`config.mk`:
```
export PLATFORM = asap7
export DESIGN_NAME = alu32_result_buffer_flat
export DESIGN_NICKNAME = d
export VERILOG_FILES = /design/src/rtl/alu32_result_buffer_pkg.sv /design/src/rtl/alu32_result_buffer_if.sv /design/src/rtl/alu32_result_buffer_flag_gen.sv /design/src/rtl/alu32_result_buffer.sv /design/src/flat_wrapper.sv
export SDC_FILE = /design/constraint.sdc
export NUM_CORES = 1
export LEC_CHECK = 0
export BUFFER_PORTS_ARGS = -buffer_cell BUFx2_ASAP7_75t_R
export CORE_UTILIZATION = 60
export CORNER = BC
export CTS_CLUSTER_DIAMETER = 15
export DETAILED_ROUTE_END_ITERATION = 16
export GPL_TIMING_DRIVEN = 1
export PLACE_DENSITY = 0.9
export SYNTH_ARGS = -nofsm -noshare
export SYNTH_HDL_FRONTEND = slang
export SYNTH_HIERARCHICAL = 1
export SYNTH_MINIMUM_KEEP_SIZE = 0
export SYNTH_SLANG_ARGS = --single-unit
```
`constraint.sdc`:
```
# times in ps, capacitances in fF
create_clock -name i_clk -period 330 [get_ports i_clk]
set_clock_uncertainty 20 [all_clocks]
set_input_delay 49.5 -clock i_clk [delete_from_list [all_inputs] [get_ports i_clk]]
set_output_delay 49.5 -clock i_clk [all_outputs]
set_load 10 [all_outputs]
```
`src/rtl/alu32_result_buffer_pkg.sv`:
```
// Shared types for the ALU result buffer: buffer state encoding, default widths
// and the state-to-occupancy mapping.
package alu32_result_buffer_pkg;

  localparam int unsigned ALU_WIDTH = 32;
  localparam int unsigned DLV_CNT_W = 16;
  localparam int unsigned LEVEL_W   = 2;

  typedef enum logic [1:0] {
    ST_EMPTY = 2'd0,
    ST_ONE   = 2'd1,
    ST_TWO   = 2'd2
  } buf_state_e;

  // The state encoding doubles as the occupancy count.
  function automatic logic [LEVEL_W-1:0] level_of(input buf_state_e s);
    return LEVEL_W'(s);
  endfunction

endpackage

```
`src/rtl/alu32_result_buffer_if.sv`:
```
// Upstream/downstream handshake bundle of the ALU result buffer; the slave
// modport is the buffer's view, the master modport the surrounding pipeline's.
interface alu32_result_buffer_if
  import alu32_result_buffer_pkg::*;
#(
  parameter int unsigned WIDTH = ALU_WIDTH,
  parameter int unsigned CNT_W = DLV_CNT_W
);

  logic               in_vld;
  logic               in_rdy;
  logic [WIDTH-1:0]   in_dat;
  logic               in_carry;
  logic               out_vld;
  logic               out_rdy;
  logic [WIDTH-1:0]   out_dat;
  logic               out_zero;
  logic               out_neg;
  logic               out_carry;
  logic [LEVEL_W-1:0] level;
  logic [CNT_W-1:0]   delivered;

  modport slave (
    input  in_vld, in_dat, in_carry, out_rdy,
    output in_rdy, out_vld, out_dat, out_zero, out_neg, out_carry, level, delivered
  );

  modport master (
    output in_vld, in_dat, in_carry, out_rdy,
    input  in_rdy, out_vld, out_dat, out_zero, out_neg, out_carry, level, delivered
  );

endinterface

```
`src/rtl/alu32_result_buffer_flag_gen.sv`:
```
// Combinational zero/negative flags of a result word; no state, no latency,
// no backpressure.
module alu32_flag_gen #(
  parameter int unsigned WIDTH = 32
) (
  input  logic [WIDTH-1:0] i_dat,
  output logic             o_zero,
  output logic             o_neg
);

  assign o_zero = (i_dat == '0);
  assign o_neg  = i_dat[WIDTH-1];

endmodule

```
`src/rtl/alu32_result_buffer.sv`:
```
// Two-entry skid buffer for ALU results with capture-time flags; 1-cycle latency.
// Backpressure: in_rdy is registered (low only when full), never combinational from out_rdy.
module alu32_result_buffer
  import alu32_result_buffer_pkg::*;
#(
  parameter int unsigned WIDTH = ALU_WIDTH,
  parameter int unsigned CNT_W = DLV_CNT_W
) (
  input  logic                  i_clk,
  input  logic                  i_rst,
  alu32_result_buffer_if.slave  bus
);

  typedef struct packed {
    logic [WIDTH-1:0] dat;
    logic             zero;
    logic             neg;
    logic             carry;
  } entry_t;

  buf_state_e       r_state;
  buf_state_e       w_state_nxt;
  entry_t           r_head;
  entry_t           r_skid;
  entry_t           w_in_entry;
  logic             r_in_rdy;
  logic [CNT_W-1:0] r_delivered;

  logic w_zero;
  logic w_neg;
  logic w_out_vld;
  logic w_push;
  logic w_pop;
  logic w_load_head;
  logic w_head_from_skid;
  logic w_load_skid;

  alu32_flag_gen #(
    .WIDTH (WIDTH)
  ) u_flag_gen (
    .i_dat  (bus.in_dat),
    .o_zero (w_zero),
    .o_neg  (w_neg)
  );

  assign w_in_entry = '{dat: bus.in_dat, zero: w_zero, neg: w_neg, carry: bus.in_carry};

  assign w_out_vld = (r_state != ST_EMPTY);
  assign w_push    = bus.in_vld & r_in_rdy;
  assign w_pop     = w_out_vld & bus.out_rdy;

  always_comb begin
    w_state_nxt      = r_state;
    w_load_head      = 1'b0;
    w_head_from_skid = 1'b0;
    w_load_skid      = 1'b0;
    case (r_state)
      ST_EMPTY: begin
        if (w_push) begin
          w_state_nxt = ST_ONE;
          w_load_head = 1'b1;
        end
      end
      ST_ONE: begin
        // With a simultaneous pop the new result bypasses the skid slot.
        if (w_push && w_pop) begin
          w_load_head = 1'b1;
        end else if (w_push) begin
          w_state_nxt = ST_TWO;
          w_load_skid = 1'b1;
        end else if (w_pop) begin
          w_state_nxt = ST_EMPTY;
        end
      end
      ST_TWO: begin
        if (w_pop) begin
          w_state_nxt      = ST_ONE;
          w_head_from_skid = 1'b1;
        end
      end
      default: w_state_nxt = ST_EMPTY;
    endcase
  end

  always_ff @(posedge i_clk or posedge i_rst) begin
    if (i_rst) begin
      r_state     <= ST_EMPTY;
      r_in_rdy    <= 1'b0;
      r_head      <= '0;
      r_skid      <= '0;
      r_delivered <= '0;
    end else begin
      r_state  <= w_state_nxt;
      r_in_rdy <= (w_state_nxt != ST_TWO);
      if (w_load_head) begin
        r_head <= w_in_entry;
      end else if (w_head_from_skid) begin
        r_head <= r_skid;
      end
      if (w_load_skid) begin
        r_skid <= w_in_entry;
      end
      if (w_pop) begin
        r_delivered <= r_delivered + CNT_W'(1);
      end
    end
  end

  assign bus.in_rdy    = r_in_rdy;
  assign bus.out_vld   = w_out_vld;
  assign bus.out_dat   = r_head.dat;
  assign bus.out_zero  = r_head.zero;
  assign bus.out_neg   = r_head.neg;
  assign bus.out_carry = r_head.carry;
  assign bus.level     = level_of(r_state);
  assign bus.delivered = r_delivered;

endmodule

```
`src/flat_wrapper.sv`:
```
// flat-port wrapper written by rule: the top's interface ports become plain ports
module alu32_result_buffer_flat import alu32_result_buffer_pkg::*;
#(
  parameter int unsigned WIDTH = ALU_WIDTH,
  parameter int unsigned CNT_W = DLV_CNT_W
)
  (i_clk, i_rst, bus_in_vld, bus_in_dat, bus_in_carry, bus_out_rdy, bus_in_rdy, bus_out_vld, bus_out_dat, bus_out_zero, bus_out_neg, bus_out_carry, bus_level, bus_delivered);
  alu32_result_buffer_if #(.WIDTH(WIDTH), .CNT_W(CNT_W)) bus_i ();
  input  logic i_clk;
  input  logic i_rst;
  input wire logic [$bits(bus_i.in_vld)-1:0] bus_in_vld;
  input wire logic [$bits(bus_i.in_dat)-1:0] bus_in_dat;
  input wire logic [$bits(bus_i.in_carry)-1:0] bus_in_carry;
  input wire logic [$bits(bus_i.out_rdy)-1:0] bus_out_rdy;
  output wire logic [$bits(bus_i.in_rdy)-1:0] bus_in_rdy;
  output wire logic [$bits(bus_i.out_vld)-1:0] bus_out_vld;
  output wire logic [$bits(bus_i.out_dat)-1:0] bus_out_dat;
  output wire logic [$bits(bus_i.out_zero)-1:0] bus_out_zero;
  output wire logic [$bits(bus_i.out_neg)-1:0] bus_out_neg;
  output wire logic [$bits(bus_i.out_carry)-1:0] bus_out_carry;
  output wire logic [$bits(bus_i.level)-1:0] bus_level;
  output wire logic [$bits(bus_i.delivered)-1:0] bus_delivered;
  assign bus_i.in_vld = bus_in_vld;
  assign bus_i.in_dat = bus_in_dat;
  assign bus_i.in_carry = bus_in_carry;
  assign bus_i.out_rdy = bus_out_rdy;
  assign bus_in_rdy = bus_i.in_rdy;
  assign bus_out_vld = bus_i.out_vld;
  assign bus_out_dat = bus_i.out_dat;
  assign bus_out_zero = bus_i.out_zero;
  assign bus_out_neg = bus_i.out_neg;
  assign bus_out_carry = bus_i.out_carry;
  assign bus_level = bus_i.level;
  assign bus_delivered = bus_i.delivered;
  alu32_result_buffer #(.WIDTH(WIDTH), .CNT_W(CNT_W)) u_core (.i_clk(i_clk), .i_rst(i_rst), .bus(bus_i));
endmodule
```
`asap7_excerpts/config.mk`:
```
# Some lines of asap7/config.mk
# The design's config.mk overrides what is set with ?=.
export DONT_USE_CELLS          = *x1p*_ASAP7* *xp*_ASAP7*
export DONT_USE_CELLS          += SDF* ICG*
export IO_PLACER_H             ?= M4
export IO_PLACER_V             ?= M5
export MIN_ROUTING_LAYER       ?= M2
export MIN_CLK_ROUTING_LAYER   ?= M4
export MAX_ROUTING_LAYER       ?= M7
```
`asap7_excerpts/tech.lef`:
```
# Some lines of asap7/lef/asap7_tech_1x_201209.lef
LAYER M2
  TYPE ROUTING ;
  DIRECTION HORIZONTAL ;
  WIDTH 0.018 ;
  PITCH 0.045 0.036 ;
END M2
LAYER M3
  TYPE ROUTING ;
  DIRECTION VERTICAL ;
  PITCH 0.036 ;
  WIDTH 0.018 ;
END M3
LAYER M4
  TYPE ROUTING ;
  DIRECTION HORIZONTAL ;
  PITCH 0.048 ;
  WIDTH 0.024 ;
END M4
LAYER M5
  TYPE ROUTING ;
  DIRECTION VERTICAL ;
  PITCH 0.048 ;
  WIDTH 0.024 ;
END M5
LAYER M6
  TYPE ROUTING ;
  DIRECTION HORIZONTAL ;
  PITCH 0.064 ;
  WIDTH 0.032 ;
END M6
LAYER M7
  TYPE ROUTING ;
  DIRECTION VERTICAL ;
  PITCH 0.064 ;
  WIDTH 0.032 ;
  TYPE ROUTING ;
  DIRECTION VERTICAL ;
END M7
# Some lines of asap7/lef/asap7sc7p5t_28_R_1x_220121a.lef
SITE asap7sc7p5t
  CLASS CORE ;
  SIZE 0.054 BY 0.270 ;
END asap7sc7p5t
```
`asap7_excerpts/setRC.tcl`:
```
# Some lines of asap7/setRC.tcl
# Resistance in kohm and capacitance in fF, per um of wire. Final timing uses extracted values instead.
set_layer_rc -layer M2 -resistance 4.62311E-02 -capacitance 1.84542E-01
set_layer_rc -layer M3 -resistance 3.63251E-02 -capacitance 1.53955E-01
set_layer_rc -layer M4 -resistance 2.03083E-02 -capacitance 1.89434E-01
set_layer_rc -layer M5 -resistance 1.93005E-02 -capacitance 1.71593E-01
set_layer_rc -layer M6 -resistance 1.18619E-02 -capacitance 1.76146E-01
set_layer_rc -layer M7 -resistance 1.25311E-02 -capacitance 1.47030E-01
set_wire_rc -signal -resistance 3.23151E-02 -capacitance 1.73323E-01
set_wire_rc -clock -resistance 5.13971E-02 -capacitance 1.44549E-01
```
`asap7_excerpts/cells.lib`:
```
/* Parts of the Liberty data used for synthesis and timing (excerpt, values as in the source). It
   holds, for a selection of cell families, the type with the most total area after synthesis of the
   first run. Some cells of the worst setup path after layout of the first run are included. Delay
   tables are given for some arcs of that path, cut to the rows and columns near its slews and
   loads. Where several tables fit an arc's edges, the slowest sets its delay; tables that set no
   delay on this path are left out. Units and nominal conditions, the same in each file, are given
   once. Everything else is left out. */
/* asap7/lib/NLDM/asap7sc7p5t_AO_RVT_FF_nldm_211120.lib.gz */
library (asap7sc7p5t_AO_RVT_FF_nldm_211120) {
  delay_model : table_lookup;
  capacitive_load_unit (1,ff);
  leakage_power_unit : "1pW";
  time_unit : "1ps";
  voltage_unit : "1V";
  input_threshold_pct_fall : 50;
  input_threshold_pct_rise : 50;
  nom_temperature : 0;
  nom_voltage : 0.77;
  output_threshold_pct_fall : 50;
  output_threshold_pct_rise : 50;
  slew_lower_threshold_pct_fall : 10;
  slew_lower_threshold_pct_rise : 10;
  slew_upper_threshold_pct_fall : 90;
  slew_upper_threshold_pct_rise : 90;
  operating_conditions (PVT_0P77V_0C) {
    process : 1;
    temperature : 0;
    voltage : 0.77;
  }
  cell (AO221x1_ASAP7_75t_R) {
    area : 0.1458;
    leakage_power () {
      value : 77.6341;
    }
    pin (Y) {
      direction : output;
      function : "(A1 * A2) + (B1 * B2) + (C)";
    }
    pin (A1) {
      direction : input;
      capacitance : 0.524398;
    }
    pin (A2) {
      direction : input;
      capacitance : 0.490212;
    }
    pin (B1) {
      direction : input;
      capacitance : 0.570435;
    }
    pin (B2) {
      direction : input;
      capacitance : 0.537586;
    }
    pin (C) {
      direction : input;
      capacitance : 0.534412;
    }
  }
}
/* asap7/lib/NLDM/asap7sc7p5t_INVBUF_RVT_FF_nldm_220122.lib.gz */
library (asap7sc7p5t_INVBUF_RVT_FF_nldm_211120) {
  lu_table_template (delay_template_7x7_x1) {
    variable_1 : input_net_transition;
    variable_2 : total_output_net_capacitance;
  }
  cell (BUFx6f_ASAP7_75t_R) {
    area : 0.1458;
    pin (Y) {
      direction : output;
      function : "A";
      timing () {
        related_pin : "A";
        timing_sense : positive_unate;
        timing_type : combinational;
        cell_fall (delay_template_7x7_x1) {
          index_1 ("10, 20");
          index_2 ("46.08, 92.16");
          values ( \
            "31.841, 50.0699", \
            "34.9128, 53.1437" \
          );
        }
      }
    }
    pin (A) {
      direction : input;
      capacitance : 1.33316;
    }
  }
}
/* asap7/lib/NLDM/asap7sc7p5t_OA_RVT_FF_nldm_211120.lib.gz */
library (asap7sc7p5t_OA_RVT_FF_nldm_211120) {
  lu_table_template (delay_template_7x7_x1) {
    variable_1 : input_net_transition;
    variable_2 : total_output_net_capacitance;
  }
  cell (OA21x2_ASAP7_75t_R) {
    area : 0.10206;
    leakage_power () {
      value : 118.393;
    }
    pin (Y) {
      direction : output;
      function : "(A1 * B) + (A2 * B)";
      timing () {
        related_pin : "B";
        timing_sense : positive_unate;
        timing_type : combinational;
        when : "(A1 * !A2)";
        cell_rise (delay_template_7x7_x1) {
          index_1 ("20, 40");
          index_2 ("1.44, 2.88");
          values ( \
            "18.9316, 21.4773", \
            "21.713, 24.3251" \
          );
        }
      }
    }
    pin (A1) {
      direction : input;
      capacitance : 0.618357;
    }
    pin (A2) {
      direction : input;
      capacitance : 0.64849;
    }
    pin (B) {
      direction : input;
      capacitance : 0.636321;
    }
  }
}
/* asap7/lib/NLDM/asap7sc7p5t_SIMPLE_RVT_FF_nldm_211120.lib.gz */
library (asap7sc7p5t_SIMPLE_RVT_FF_nldm_250407) {
  lu_table_template (delay_template_7x7) {
    variable_1 : input_net_transition;
    variable_2 : total_output_net_capacitance;
  }
  cell (NAND2x1_ASAP7_75t_R) {
    area : 0.08748;
    cell_leakage_power : 73.0228;
    leakage_power () {
      value : 73.0228;
    }
    pin (Y) {
      direction : output;
      function : "(!A) + (!B)";
      timing () {
        related_pin : "B";
        timing_sense : negative_unate;
        timing_type : combinational;
        cell_rise (delay_template_7x7) {
          index_1 ("80, 160");
          index_2 ("0.72, 1.44, 2.88");
          values ( \
            "18.2496, 23.0692, 30.6842", \
            "25.8527, 32.0535, 42.1948" \
          );
        }
      }
    }
    pin (A) {
      direction : input;
      capacitance : 1.07898;
    }
    pin (B) {
      direction : input;
      capacitance : 1.08055;
    }
  }
  cell (NOR2x1_ASAP7_75t_R) {
    area : 0.08748;
    cell_leakage_power : 45.8729;
    leakage_power () {
      value : 45.8729;
    }
    pin (Y) {
      direction : output;
      function : "(!A * !B)";
    }
    pin (A) {
      direction : input;
      capacitance : 1.08944;
    }
    pin (B) {
      direction : input;
      capacitance : 1.10419;
    }
  }
  cell (OR2x2_ASAP7_75t_R) {
    area : 0.08748;
    pin (Y) {
      direction : output;
      function : "(A) + (B)";
      timing () {
        related_pin : "A";
        timing_sense : positive_unate;
        timing_type : combinational;
        cell_fall (delay_template_7x7) {
          index_1 ("20, 40, 80");
          index_2 ("1.44, 2.88, 5.76");
          values ( \
            "20.041, 22.4971, 26.5933", \
            "23.4809, 26.0188, 30.2268", \
            "28.4383, 31.1127, 35.4661" \
          );
        }
      }
    }
    pin (A) {
      direction : input;
      capacitance : 0.574119;
    }
    pin (B) {
      direction : input;
      capacitance : 0.572042;
    }
  }
}
/* asap7/lib/NLDM/asap7sc7p5t_SEQ_RVT_FF_nldm_220123.lib */
library (asap7sc7p5t_SEQ_RVT_FF_nldm_220123) {
  lu_table_template (delay_template_7x7) {
    variable_1 : input_net_transition;
    variable_2 : total_output_net_capacitance;
  }
  cell (DFFASRHQNx1_ASAP7_75t_R) {
    area : 0.37908;
    leakage_power () {
      value : 190.671;
    }
    pin (QN) {
      direction : output;
      function : "IQN";
      timing () {
        related_pin : "CLK";
        timing_sense : non_unate;
        timing_type : rising_edge;
        cell_fall (delay_template_7x7) {
          index_1 ("20, 40, 80");
          index_2 ("2.88, 5.76");
          values ( \
            "51.0991, 60.73", \
            "55.2367, 64.8754", \
            "60.7485, 70.3828" \
          );
        }
      }
    }
    pin (CLK) {
      direction : input;
      capacitance : 0.503152;
    }
    pin (D) {
      direction : input;
      capacitance : 0.623429;
    }
    pin (RESETN) {
      direction : input;
      capacitance : 0.802909;
    }
    pin (SETN) {
      direction : input;
      capacitance : 1.16446;
    }
    ff (IQN,IQNN) {
      clear : "!SETN";
      clocked_on : "CLK";
      next_state : "!D";
      preset : "!RESETN";
    }
  }
}
```
# --- Word-level counts from Yosys, hierarchy flattened ---
# Cells that the tools add are included.
totals:
  output_inout_bits: 55
  reg_bits: 89
  word_cells: 37
classes:
  reduce_logical: 5
  n_mux: 15
  eq_ne: 3
  n_addsub: 1
  n_bitwise: 2
ops:
  columns: ["cell", "count"]
  rows:
  - ["$mux 35", 2]
  - ["$logic_not 32->1", 1]
  - ["$add 16x1->16 const B", 1]
  - ["$mux 2", 5]
  - ["$mux 1", 6]
  - ["$pmux 2 s3", 1]
  - ["$reduce_bool 2->1", 2]
  - ["$and 1x1->1", 2]
  - ["$eq 2x1->1 const B", 1]
  - ["$eq 2x2->1 const B", 1]
  - ["$logic_not 2->1", 1]
  - ["$ne 2x2->1 const B", 1]
  - ["$pmux 1 s2", 1]
  - ["$logic_and 1x1->1", 1]

# --- Logic depth before layout (Yosys ltp) ---
# Gate-level depths: netlist of the first run.
logic_depth:
  depth_word: 7
  mapped_depth: 6
  mapped_depth_nobuf: 4

# --- Cells and area by module ---
# Netlist of the first run, hierarchy kept.
by_module_without_submodules:
  columns: ["module", "n_inst", "seq_area_each_um2", "cells_each", "area_each_um2"]
  rows:
  - ["alu32_result_buffer", 1, 33.738, 355, 58.043]
  - ["alu32_flag_gen", 1, 0.000, 14, 1.341]

# --- Worst setup path before layout of the first run ---
# Ideal clock, no wire load.
synth_timing:
  path_kind: "reg-to-reg"
  startpoint: "register u_core.r_state[1], in the netlist u_core/bus.level[1]"
  endpoint: "register u_core/r_skid[29] (netlist bit)"
  stages_incl_launch_ff: 7
  required_ps: 295.3
  setup_time_ps: 14.7
  path_slack_ps: 99.0
  arrival_ps: 196.3
  path_cell_list: "DFFASRHQNx1 -> INVx1 -> OR4x1 -> BUFx2 -> BUFx2 -> NAND2x1 -> OA21x2"
synth_via:
  elab_chain_len: 5
  word_cells_on_any_way: 6
  classes_between: "eq/ne (1); mux (2); bitwise (1); reduce/logical (2)"
synth_lines:
  columns: ["element", "line", "source"]
  rows:
  - ["start, declared", "alu32_result_buffer.sv:21", "buf_state_e r_state;"]
  - ["start signal, assigned", "alu32_result_buffer.sv:93", "r_state <= w_state_nxt;"]
  - ["$reduce_bool 2->1", "alu32_result_buffer.sv:48", "assign w_out_vld = (r_state != ST_EMPTY);"]
  - ["$and 1x1->1", "alu32_result_buffer.sv:50", "assign w_pop = w_out_vld & bus.out_rdy;"]
  - ["$logic_and 1x1->1", "alu32_result_buffer.sv:66", "if (w_push && w_pop) begin"]
  - ["$mux 1", "alu32_result_buffer.sv:66", null]
  - ["$mux 1 (*)", "alu32_result_buffer.sv:57", "case (r_state)"]
  - ["end signal, assigned", "alu32_result_buffer.sv:101", "r_skid <= w_in_entry;"]
  - ["end, declared", "alu32_result_buffer.sv:24", "entry_t r_skid;"]
# Mark *: on every way between the ends. The rest lies on a longest branch, timed or not.
# A chain may end at the register's enable or synchronous reset.

# --- Worst setup path after layout of the first run ---
layout_timing:
  startpoint: "register u_core.r_state[0], in the netlist u_core/bus.level[0]"
  endpoint: "register u_core/r_skid[8] (netlist bit)"
# Same word-level chain as after synthesis.

# --- Cells and area after synthesis of the first run, for the excerpt's cell types ---
synth_cell_usage:
  columns: ["lib_cell", "count", "area_um2"]
  rows:
  - ["DFFASRHQNx1", 89, 33.738]
  - ["AO221x1", 35, 5.103]
  - ["OA21x2", 35, 3.572]
  - ["NOR2x1", 40, 3.499]
  - ["NAND2x1", 36, 3.149]
  - ["OR2x2", 1, 0.087]
  - ["other types (15)", 133, 10.235]
  - ["all cells", 369, 59.384]

# --- Worst setup path after layout of the first run, arc by arc ---
# With extracted wires. A load is pins plus wire; the timer also models wire resistance, so a delay can differ from the table's value at that load.
layout_launch:
  path_kind: "reg-to-reg"
  launch_clock_arrival_ps: 47.5
layout_path_arcs:
  columns: ["lib_cell", "arc", "edges", "input_wire_delay_ps", "input_slew_ps", "load_cap_fF", "cell_delay_ps"]
  rows:
  - ["DFFASRHQNx1", "CLK -> QN", "rise -> fall", 0.0, 30.6, 4.28, 57.6]
  - ["OR2x2", "A -> Y", "fall -> fall", 0.8, 35.8, 2.63, 24.8]
  - ["OR4x2", "D -> Y", "fall -> fall", 0.1, 11.6, 1.49, 32.7]
  - ["BUFx6f", "A -> Y", "fall -> fall", 0.2, 12.0, 69.26, 21.8]
  - ["NAND2x1", "B -> Y", "fall -> rise", 45.5, 149.9, 0.87, 26.1]
  - ["OA21x2", "B -> Y", "rise -> rise", 0.1, 28.6, 0.83, 19.0]
layout_capture:
  arrival_ps: 276.1
  required_ps: 344.7
  path_slack_ps: 68.7

==> flow_metrics.py, run 1 <==
metrics = {
    "status": {
        "violations": "negative hold slack",
        "status": "finished with violations",
    },
    "drt": {
        "drt_iter0_drc": 164,
        "avgViaCountPerCell": 6.546,
        "drtAntennaViolNets": 0,
        "dr.pass1.iters": 4,
        "wl_per_cell_um": 1.848,
        "routed_wl_um": 1216,
        "num_vias": 4307,
        "drc": 0,
    },
    "timing": {
        "period_share_pct": 79.19,
        "period_needed_ps": 261.3,
        "slew_viol_final": 0,
        "setup_viol": 0,
        "finalHoldViolations": 3,
        "slew_headroom_pct": 33.49,
        "max_freq_mhz": 3827,
        "setup_tns_ps": 0,
        "rsz0062_at_grt": "false",
        "hold_ws_ps": -1.085,
        "worst_slack_ps": 68.67,
        "tightest_slew_ps": 212.8,
    },
    "floorplanning": {
        "io_pins": 92,
        "die_h_um": 11.95,
        "num_rows": 36,
        "core_area_um2": 96.05,
        "die_w_um": 11.95,
        "start_util_pct": 61.82,
        "die-area_um2": 142.8,
    },
    "grt": {
        "grt_pass1_vias": 4206,
        "grt_util_m2_pct": 23.46,
        "top_usage_layer": "M2",
        "grtUsageTotal_pct": 10.81,
        "grt_max_degree": 90,
        "gr-usage-m3_pct": 22.44,
        "grtUsagem4_pct": 3.796,
        "grt_overflow_total": 0,
        "grt_pass1_wl_um": 1958,
    },
    "critical_path": {
        "crit_fanout": 71,
        "cp_data_arrival_time_ps": 276,
        "crit_required_ps": 345,
        "worst_setup_path_end_kind": "flip-flop",
        "critPathKind": "reg -> reg",
        "start_kind": "flip-flop",
    },
    "clock_network": {
        "cts_sinks": 89,
        "ctsResizeCount": 0,
        "cts_made_buffers": 9,
        "clk_pin_slew_ps": 33,
        "cts_root_buffer": "BUFx2",
        "clock_latency_ps": 49,
        "cts_tree": "built",
        "clock_tree.buffer_depth": 2,
        "h-tree-depth": 3,
    },
    "finish": {
        "syn2layout_area_growth_pct": 26.27,
        "nNetsFinal": 618,
        "final_layout_size_suffix_gt1_share_pct": 34.81,
        "diodes": 0,
        "nFillCells": 479,
        "fin_cells": 658,
    },
    "power_and_ir_drop": {
        "seq_power_share_pct": 39.2,
        "p_comb_share_pct": 51.1,
        "leakagePower_nw": 31.47,
        "cellPowerDensity_mw_per_mm2": 27500,
        "switching_share_pct": 46.49,
        "peakVddDrop_mv": 8.325,
        "p_switching_w": 0.0009585,
        "clkPwrFrac_pct": 9.6,
        "p_int_w": 0.001103,
    },
    "placement": {
        "pre_cts_slack_ps": 93.57,
        "dp_hpwl_um": 827.9,
        "gp_congestion": 0.5495,
        "io_buffers": 91,
        "dp.cells": 606,
    },
    "yosys": {
        "synthDistinctLibCells": 21,
        "netlist_top_cells_area": "DFFASRHQNx1, AO221x1, OA21x2, NOR2x1, NAND2x1",
        "synth_seq_cells": 89,
        "netlist_instances": 369,
        "yosysTopAreaCellShare_pct": 56.81,
        "synth_seq_area_share_pct": 56.81,
        "syn_area_um2": 59.38,
        "ys.warnings.count": 34,
        "syn_avg_cell_area_um2": 0.1609,
        "yosysTopAreaCell": "DFFASRHQNx1",
    },
    "job": {
        "maxCapViolCount": 0,
    },
    "min_path": {
        "hold_path_class": "in -> async",
    },
}
-- critical path, cell delays in order (launching register included) --
cell and delay (ps):
DFFASRHQNx1 58, OR2x2 25, OR4x2 33, BUFx6f 22, NAND2x1 26, OA21x2 19
-- sequential cells by signal (all words and copies together) (netlist names) --
register / flops
u_core/bus.delivered: 16
u_core/bus.out_neg: 1
u_core/bus.out_zero: 1
u_core/bus.level: 2
u_core/r_skid: 35
u_core/bus.in_rdy: 1
u_core/bus.out_carry: 1
u_core/bus.out_dat: 32
-- cells by family (layout without fill, tap and decap cells) --
kind of cell / Yosys count / after routing / share of synthesized area (%)
xor gates and xnor gates: 13 / 13 / 3.560
AOI/OAI and AO/OA: 76 / 76 / 15.69
and+or+nand+nor: 112 / 112 / 17.11
other: 1 / 89 / 0.07366
DFF: 89 / 89 / 56.81
buffers and inverters: 78 / 207 / 6.752
-- power by group through the flow --
| stage | Sequential (W) | Clock (W) | Combinational [W] |
|---|---|---|---|
| after global routing | 0.000818 | 0.000211 | 0.00109 |
| after global placement | 0.000814 | 0 | 0.00103 |
| final | 0.000809 | 0.000199 | 0.00105 |
| after CTS | 0.000806 | 0.000199 | 0.00105 |
| after floorplan | 0.000805 | 0 | 0.000862 |
| after detailed placement | 0.000818 | 0 | 0.00104 |
-- layer usage --
layer  part of all wire [%]  wire [µm]  up-vias
M7                        0          0        -
M6                        0          0        0
M5                      4.3         52        0
M4                       12        143       55
M3                       51        617      332
M2                       33        402     2358
M1                        -          -     1562
-- cell usage in the layout (no fill, tap or decap), types with 11 or more instances in the layout --
| master | n |
|---|---|
| BUFx2 | 137 |
| DFFASRHQNx1 | 89 |
| TIEHIx1 | 89 |
| INVx1 | 58 |
| NOR2x1 | 40 |
| NAND2x1 | 36 |
| AO221x1 | 35 |
| OA21x2 | 35 |
| OR4x1 | 15 |
| XNOR2x2 | 11 |
-- synth_stat cells (all sizes together) --
| master | count |
|---|---|
| OR2 | 1 |
| OR4 | 16 |
| NAND2 | 36 |
| AO21 | 2 |
| XNOR2 | 13 |
| AO221 | 35 |
| AND2 | 6 |
| BUF | 19 |
| OAI21 | 4 |
| AND4 | 2 |
| OA21 | 35 |
| AND3 | 1 |
| NOR2 | 40 |
| INV | 59 |
| OR5 | 3 |
| DFFASRHQN | 89 |
| TIEHI | 1 |
| OR3 | 7 |
-- timing repair --
action,4_1_cts,5_1_grt
setup buffers,0,0
endpoints found under the hold margin,70,2
hold buffers,35,1
-- path summary, 6_finish.rpt --
path | from | endpoint | slack (ps) | depth (start not counted)
max | u_core/bus.level[0]$_DFF_PP0_ | u_core/r_skid[8]$_DFFE_PP0P_ | 69 | 5
min | i_rst | u_core/bus.out_neg$_DFFE_PP0P_ | -1 | 4
max reg2reg | u_core/bus.level[0]$_DFF_PP0_ | u_core/r_skid[8]$_DFFE_PP0P_ | 69 | 5
min reg2reg | u_core/bus.delivered[10]$_DFFE_PP0P_ | u_core/bus.delivered[10]$_DFFE_PP0P_ | 29 | 2
max in group asynchronous | i_rst | u_core/r_skid[13]$_DFFE_PP0P_ | 214 | 4
min in group i_clk | bus_in_carry | u_core/r_skid[0]$_DFFE_PP0P_ | 5 | 3
-- layout make-up --
cell class / count / area (µm²) / area share [%]
tap: 72 / 2.100 / 2.800
timing repair buffer: 132 / 9.812 / 13.09
tie: 89 / 3.893 / 5.192
multi-input combinational: 201 / 21.61 / 28.82
sequential: 89 / 33.74 / 44.99
clock inverter: 6 / 0.5103 / 0.6805
clock buffer: 10 / 0.7290 / 0.9722
inverter: 59 / 2.595 / 3.461
-- through the flow --
step | power (W) | util, % | area, µm²
floorplan | 0.001667 | - | 63.23
global placement | 0.001839 | 74.04 | 71.12
detailed placement | 0.001858 | 74.04 | 71.12
CTS | 0.002057 | 77.99 | 74.91
global route | 0.002116 | 78.07 | 74.98
finish | 0.002062 | 78.07 | 74.98
(Power assumes the default switching activity.)
==> run 2, diff against run 1 <==
CORE_UTILIZATION = 56   (was 60)
PLACE_DENSITY = 0.85   (was 0.9)
clock period = 260 ps   (was 330 ps; I/O delays follow)
==> run 2 against run 1 <==
  * The flow now finishes without violations
  * Die area grew 5.9%
  * First-iteration DRC count is 21% higher
  * Non-clock buffer count is 49 higher
  * Global-route usage is 0.35 points lower
  * Clock-buffer cell count rose by 4
  * Combinational power grew 30%
  * Via count increased by 6.7%
  * Routed wire length grew 5.3%
  * Critical endpoint is now u_core/r_skid[14]$_DFFE_PP0P_
==> flow_metrics.py, run 2 (synthesized netlist as in run 1, its figures left out) <==
metrics = {
    "power_and_ir_drop": {
        "clkPwrFrac_pct": 9.7,
        "seq_power_share_pct": 38.7,
        "p_switching_w": 0.001199,
        "p_comb_share_pct": 51.6,
        "p_int_w": 0.001438,
        "leakagePower_nw": 33.88,
        "peakVddDrop_mv": 12.77,
        "switching_share_pct": 45.46,
        "cellPowerDensity_mw_per_mm2": 33510,
    },
    "timing": {
        "finalHoldViolations": 0,
        "period_share_pct": 88.06,
        "setup_tns_ps": 0,
        "slew_viol_final": 0,
        "rsz0062_at_grt": "false",
        "slew_headroom_pct": 62.46,
        "max_freq_mhz": 4368,
        "setup_viol": 0,
        "tightest_slew_ps": 120.1,
        "period_needed_ps": 229.0,
    },
    "status": {
        "status": "completed",
    },
    "floorplanning": {
        "io_pins": 92,
        "die_w_um": 12.30,
        "num_rows": 37,
        "die_h_um": 12.30,
        "core_area_um2": 102.5,
        "start_util_pct": 57.94,
        "die-area_um2": 151.2,
    },
    "finish": {
        "final_util_pct": 76.77,
        "largest_reg_flops": 35,
        "final_common_cell": "BUFx2",
        "diodes": 0,
        "top_register": "u_core/r_skid",
        "syn2layout_area_growth_pct": 32.51,
        "nNetsFinal": 667,
        "mostFrequentLayoutCells": "BUFx2, DFFASRHQNx1, TIEHIx1, INVx1, NOR2x1",
        "final_layout_size_suffix_gt1_share_pct": 39.65,
    },
    "critical_path": {
        "slowest_delay_ps": 57,
        "path_buf_inv": 1,
        "worst_setup_path_end_kind": "flip-flop",
        "cp_data_arrival_time_ps": 243,
        "cp_slowest_cell": "DFFASRHQNx1",
        "crit_required_ps": 274,
        "start_kind": "flip-flop",
        "critPathKind": "reg -> reg",
        "crit_fanout": 46,
        "cpLargestDelayFamily": "simple AND/OR/NAND/NOR gates",
        "cp_cell_sequence": "OR2x2 > OR4x2 > BUFx6f > NAND2x1 > OA21x2",
    },
    "placement": {
        "io_buffers": 91,
        "dp_hpwl_um": 820.1,
        "gp_congestion": 0.5514,
    },
    "clock_network": {
        "cts_setup_buffers": 0,
        "cts_tree": "built",
        "ctsResizeCount": 0,
        "cts_root_buffer": "BUFx2",
        "clock_tree.buffer_depth": 2,
        "clock_latency_ps": 46,
        "cts_sinks": 89,
        "cts_made_buffers": 9,
        "postCtsHoldBufs": 77,
        "h-tree-depth": 3,
        "clk_pin_slew_ps": 28,
    },
    "drt": {
        "drtAntennaViolNets": 0,
        "avgViaCountPerCell": 6.498,
        "drc": 0,
        "wl_per_cell_um": 1.812,
        "drt_iter0_drc": 199,
        "num_vias": 4594,
        "dr.pass1.iters": 4,
        "routed_wl_um": 1281,
    },
    "grt": {
        "grtUsageTotal_pct": 10.46,
        "grt_pass1_vias": 4399,
        "grt_max_degree": 47,
        "grt_overflow_total": 0,
        "grt_pass1_wl_um": 2052,
    },
    "min_path": {
        "hold_path_class": "in -> reg",
    },
    "job": {
        "maxCapViolCount": 0,
    },
}
[run 2: final cells by class]
cell class                      count  area, µm²
Sequential cell                    89      33.74
Inverter                           59      2.595
Clock buffer                       14      1.225
Fill cell                         485      23.81
Tap cell                           74      2.158
Tie cell                           89      3.893
Multi-Input combinational cell    201      21.61
Timing Repair Buffer              181      13.47
[run 2: power groups by stage]
stage,logic (W),registers [W],clock network (W)
floorplan,0.00109,0.00102,0
global placement,0.00131,0.00103,0
detailed placement,0.00132,0.00104,0
CTS,0.00135,0.00102,0.000254
global route,0.00140,0.00103,0.000269
finish,0.00136,0.00102,0.000256
[run 2: path summary, 6_finish.rpt]
check | startpoint | end | slack, ps | depth (start not counted)
setup / recovery | u_core/bus.level[0]$_DFF_PP0_ | u_core/r_skid[14]$_DFFE_PP0P_ | 31 | 5
hold / removal | bus_in_dat[26] | u_core/bus.out_dat[26]$_DFFE_PP0P_ | 4 | 3
setup reg to reg | u_core/bus.level[0]$_DFF_PP0_ | u_core/r_skid[14]$_DFFE_PP0P_ | 31 | 5
hold reg to reg | u_core/bus.delivered[10]$_DFFE_PP0P_ | u_core/bus.delivered[10]$_DFFE_PP0P_ | 28 | 2
max in group asynchronous | i_rst | u_core/r_skid[32]$_DFFE_PP0P_ | 130 | 5
min in group asynchronous | i_rst | u_core/r_skid[10]$_DFFE_PP0P_ | 10 | 4
[run 2: tightest hold or removal path: stages]
cell and delay, ps:
BUFx2 11, BUFx2 15, AO221x1 20
[run 2: metrics by stage]
step / power (W) / hold slack [ps] / area [µm²] / setup WS (ps) / instances
after CTS: 0.002628 / 0.004934 / 78.25 / 33.57 / 701
after detailed placement: 0.002358 / 27.72 / 71.41 / 41.67 / 610
after floorplan: 0.002116 / 15.54 / 63.23 / 29.01 / 457
after global placement: 0.002338 / 27.48 / 71.41 / 45.32 / 610
final: 0.002637 / 3.563 / 78.69 / 31.05 / 707
after global routing: 0.002704 / 1.293 / 78.69 / 26.22 / 707
[run 2: metal layers]
layer | vias to the layer above | share of wire, % | wire length, µm | GRT usage [%]
M7 | - | 0 | 0 | 0
M6 | 0 | 0 | 0 | 0
M5 | 0 | 3.7 | 48 | 3.189
M4 | 60 | 12 | 160 | 3.403
M3 | 385 | 51 | 658 | 22.47
M2 | 2492 | 32 | 414 | 22.08
M1 | 1657 | - | - | -
==> run 3, diff against run 2 <==
==> constraint.sdc (replaced) <==
# times in ps, capacitances in fF
create_clock -name i_clk -period 260 [get_ports i_clk]
set_clock_uncertainty 20 [all_clocks]
set_input_delay 52 -clock i_clk [delete_from_list [all_inputs] [get_ports i_clk]]
set_output_delay 52 -clock i_clk [all_outputs]
set_load 10 [all_outputs]
==> run 3 against run 2 <==
  * The run now ends with negative hold slack unresolved
  * Total power increased by 0.71%
  * Non-clock buffer count shrank 49
  * Core utilization down 3.1 points
  * Clock-buffer cell count grew 1
==> flow_metrics.py, run 3 (synthesized netlist as in run 1, its figures left out) <==
metrics = {
    "timing": {
        "slew_headroom_pct": 25.40,
        "slew_viol_final": 0,
        "period_share_pct": 92.81,
        "rsz0062_at_grt": "false",
        "tightest_slew_ps": 238.7,
        "period_needed_ps": 241.3,
        "hold_ws_ps": -8.792,
        "setup_viol": 0,
        "max_freq_mhz": 4144,
        "setup_tns_ps": 0,
        "finalHoldViolations": 11,
    },
    "floorplanning": {
        "num_rows": 37,
        "start_util_pct": 57.94,
        "io_pins": 92,
        "core_area_um2": 102.5,
        "die-area_um2": 151.2,
        "die_w_um": 12.30,
        "die_h_um": 12.30,
    },
    "job": {
        "maxCapViolCount": 0,
    },
    "critical_path": {
        "start_kind": "flip-flop",
        "crit_fanout": 5,
        "worstRegToRegCells": 4,
        "critPathKind": "reg -> out",
        "crit_required_ps": 188,
        "r2r-start": "u_core/bus.delivered[2]$_DFFE_PP0P_",
        "crit_start": "u_core/bus.level[0]$_DFF_PP0_",
        "cp_data_arrival_time_ps": 169,
        "worst_setup_path_end_kind": "primary output",
    },
    "drt": {
        "wl_per_cell_um": 1.791,
        "routed_wl_um": 1182,
        "num_vias": 4343,
        "top_layer": "M5",
        "wl_m2_um": 399,
        "dr.pass1.iters": 4,
        "m4_length_um": 146,
        "drt_iter0_drc": 162,
        "avgViaCountPerCell": 6.580,
        "drtAntennaViolNets": 0,
        "m3_length_um": 580,
        "drc": 0,
    },
    "min_path": {
        "hold_path_class": "in -> async",
    },
    "grt": {
        "grt_pass1_vias": 4108,
        "grt_max_degree": 90,
        "grt_pass1_wl_um": 1933,
        "grtUsageTotal_pct": 9.814,
        "grt_overflow_total": 0,
    },
    "clock_network": {
        "cts_setup_buffers": 0,
        "cts_tree": "built",
        "cts_made_buffers": 9,
        "ctsResizeCount": 0,
        "postCtsHoldBufs": 33,
        "cts_sinks": 89,
        "cts_root_buffer": "BUFx2",
        "h-tree-depth": 3,
        "clock_tree.buffer_depth": 2,
        "clock_latency_ps": 49,
        "clk_pin_slew_ps": 29,
    },
    "placement": {
        "gp_congestion": 0.5426,
        "dp_hpwl_um": 813.1,
        "dp.cells": 610,
        "io_buffers": 91,
    },
    "finish": {
        "nFillCells": 512,
        "top_register": "u_core/r_skid",
        "final_layout_size_suffix_gt1_share_pct": 34.81,
        "diodes": 0,
        "syn2layout_area_growth_pct": 27.11,
        "nNetsFinal": 618,
        "seqCellArea_um2": 33.74,
        "final_common_cell": "BUFx2",
        "fin_cells": 660,
        "largest_reg_flops": 35,
        "mostFrequentLayoutCells": "BUFx2, DFFASRHQNx1, TIEHIx1, INVx1, NOR2x1",
        "multi_input_area_um2": 21.61,
    },
    "status": {
        "status": "finished with violations",
        "violations": "negative hold slack",
    },
    "power_and_ir_drop": {
        "cellPowerDensity_mw_per_mm2": 35180,
        "peakVddDrop_mv": 13.53,
        "total_power_w": 0.002656,
        "leakagePower_nw": 32.16,
    },
}
## run 3: cell count changes in the layout (fill, tap and decap cells not counted)
cell,before,now
BUFx12,0,2
BUFx2,186,137
BUFx8,2,1
INVx3,0,1
## run 3: path summary, 6_finish.rpt
kind                                                   endpoint  slack, ps
setup / recovery                                    bus_out_vld         19
min in group i_clk                u_core/bus.level[1]$_DFF_PP0_          4
max in group asynchronous         u_core/r_skid[32]$_DFFE_PP0P_        144
hold / removal             u_core/bus.delivered[15]$_DFFE_PP0P_         -9
hold reg to reg            u_core/bus.delivered[10]$_DFFE_PP0P_         29
setup reg to reg           u_core/bus.delivered[14]$_DFFE_PP0P_         34
## run 3: power by group
part | internal (W) | switching (W)
Combinational | 0.000473 | 0.000861
Clock | 0.000132 | 0.000165
Sequential | 0.000858 | 0.000166
## run 3: layer usage
| layer | up-vias | GRT usage, % |
|---|---|---|
| M5 | 0 | 3.518 |
| M6 | 0 | 0 |
| M7 | - | 0 |
| M4 | 54 | 3.536 |
| M1 | 1562 | - |
| M3 | 336 | 19.64 |
| M2 | 2391 | 21.70 |
## run 3: layout make-up
class	instances	area share (%)
well taps	74	2.859
repair buffers	132	13.12
tie cells	89	5.157
inverters	59	3.438
multi-input cells	201	28.63
clock inverters	1	0.09658
flip-flops and latches	89	44.70
clock buffers	15	2.009
## run 3: metrics by stage
stage / setup WS, ps / utilization, % / instance area, µm²
floorplan: 25.86 / - / 63.23
global placement: 35.45 / 69.67 / 71.41
detailed placement: 32.01 / 69.67 / 71.41
CTS: 19.66 / 73.57 / 75.41
global route: 13.37 / 73.64 / 75.48
finish: 18.70 / 73.64 / 75.48
## run 3: critical path: stages, from the launching register on
cell         delay, ps
DFFASRHQNx1         58
AND2x2              26
INVx1                9
BUFx2               27
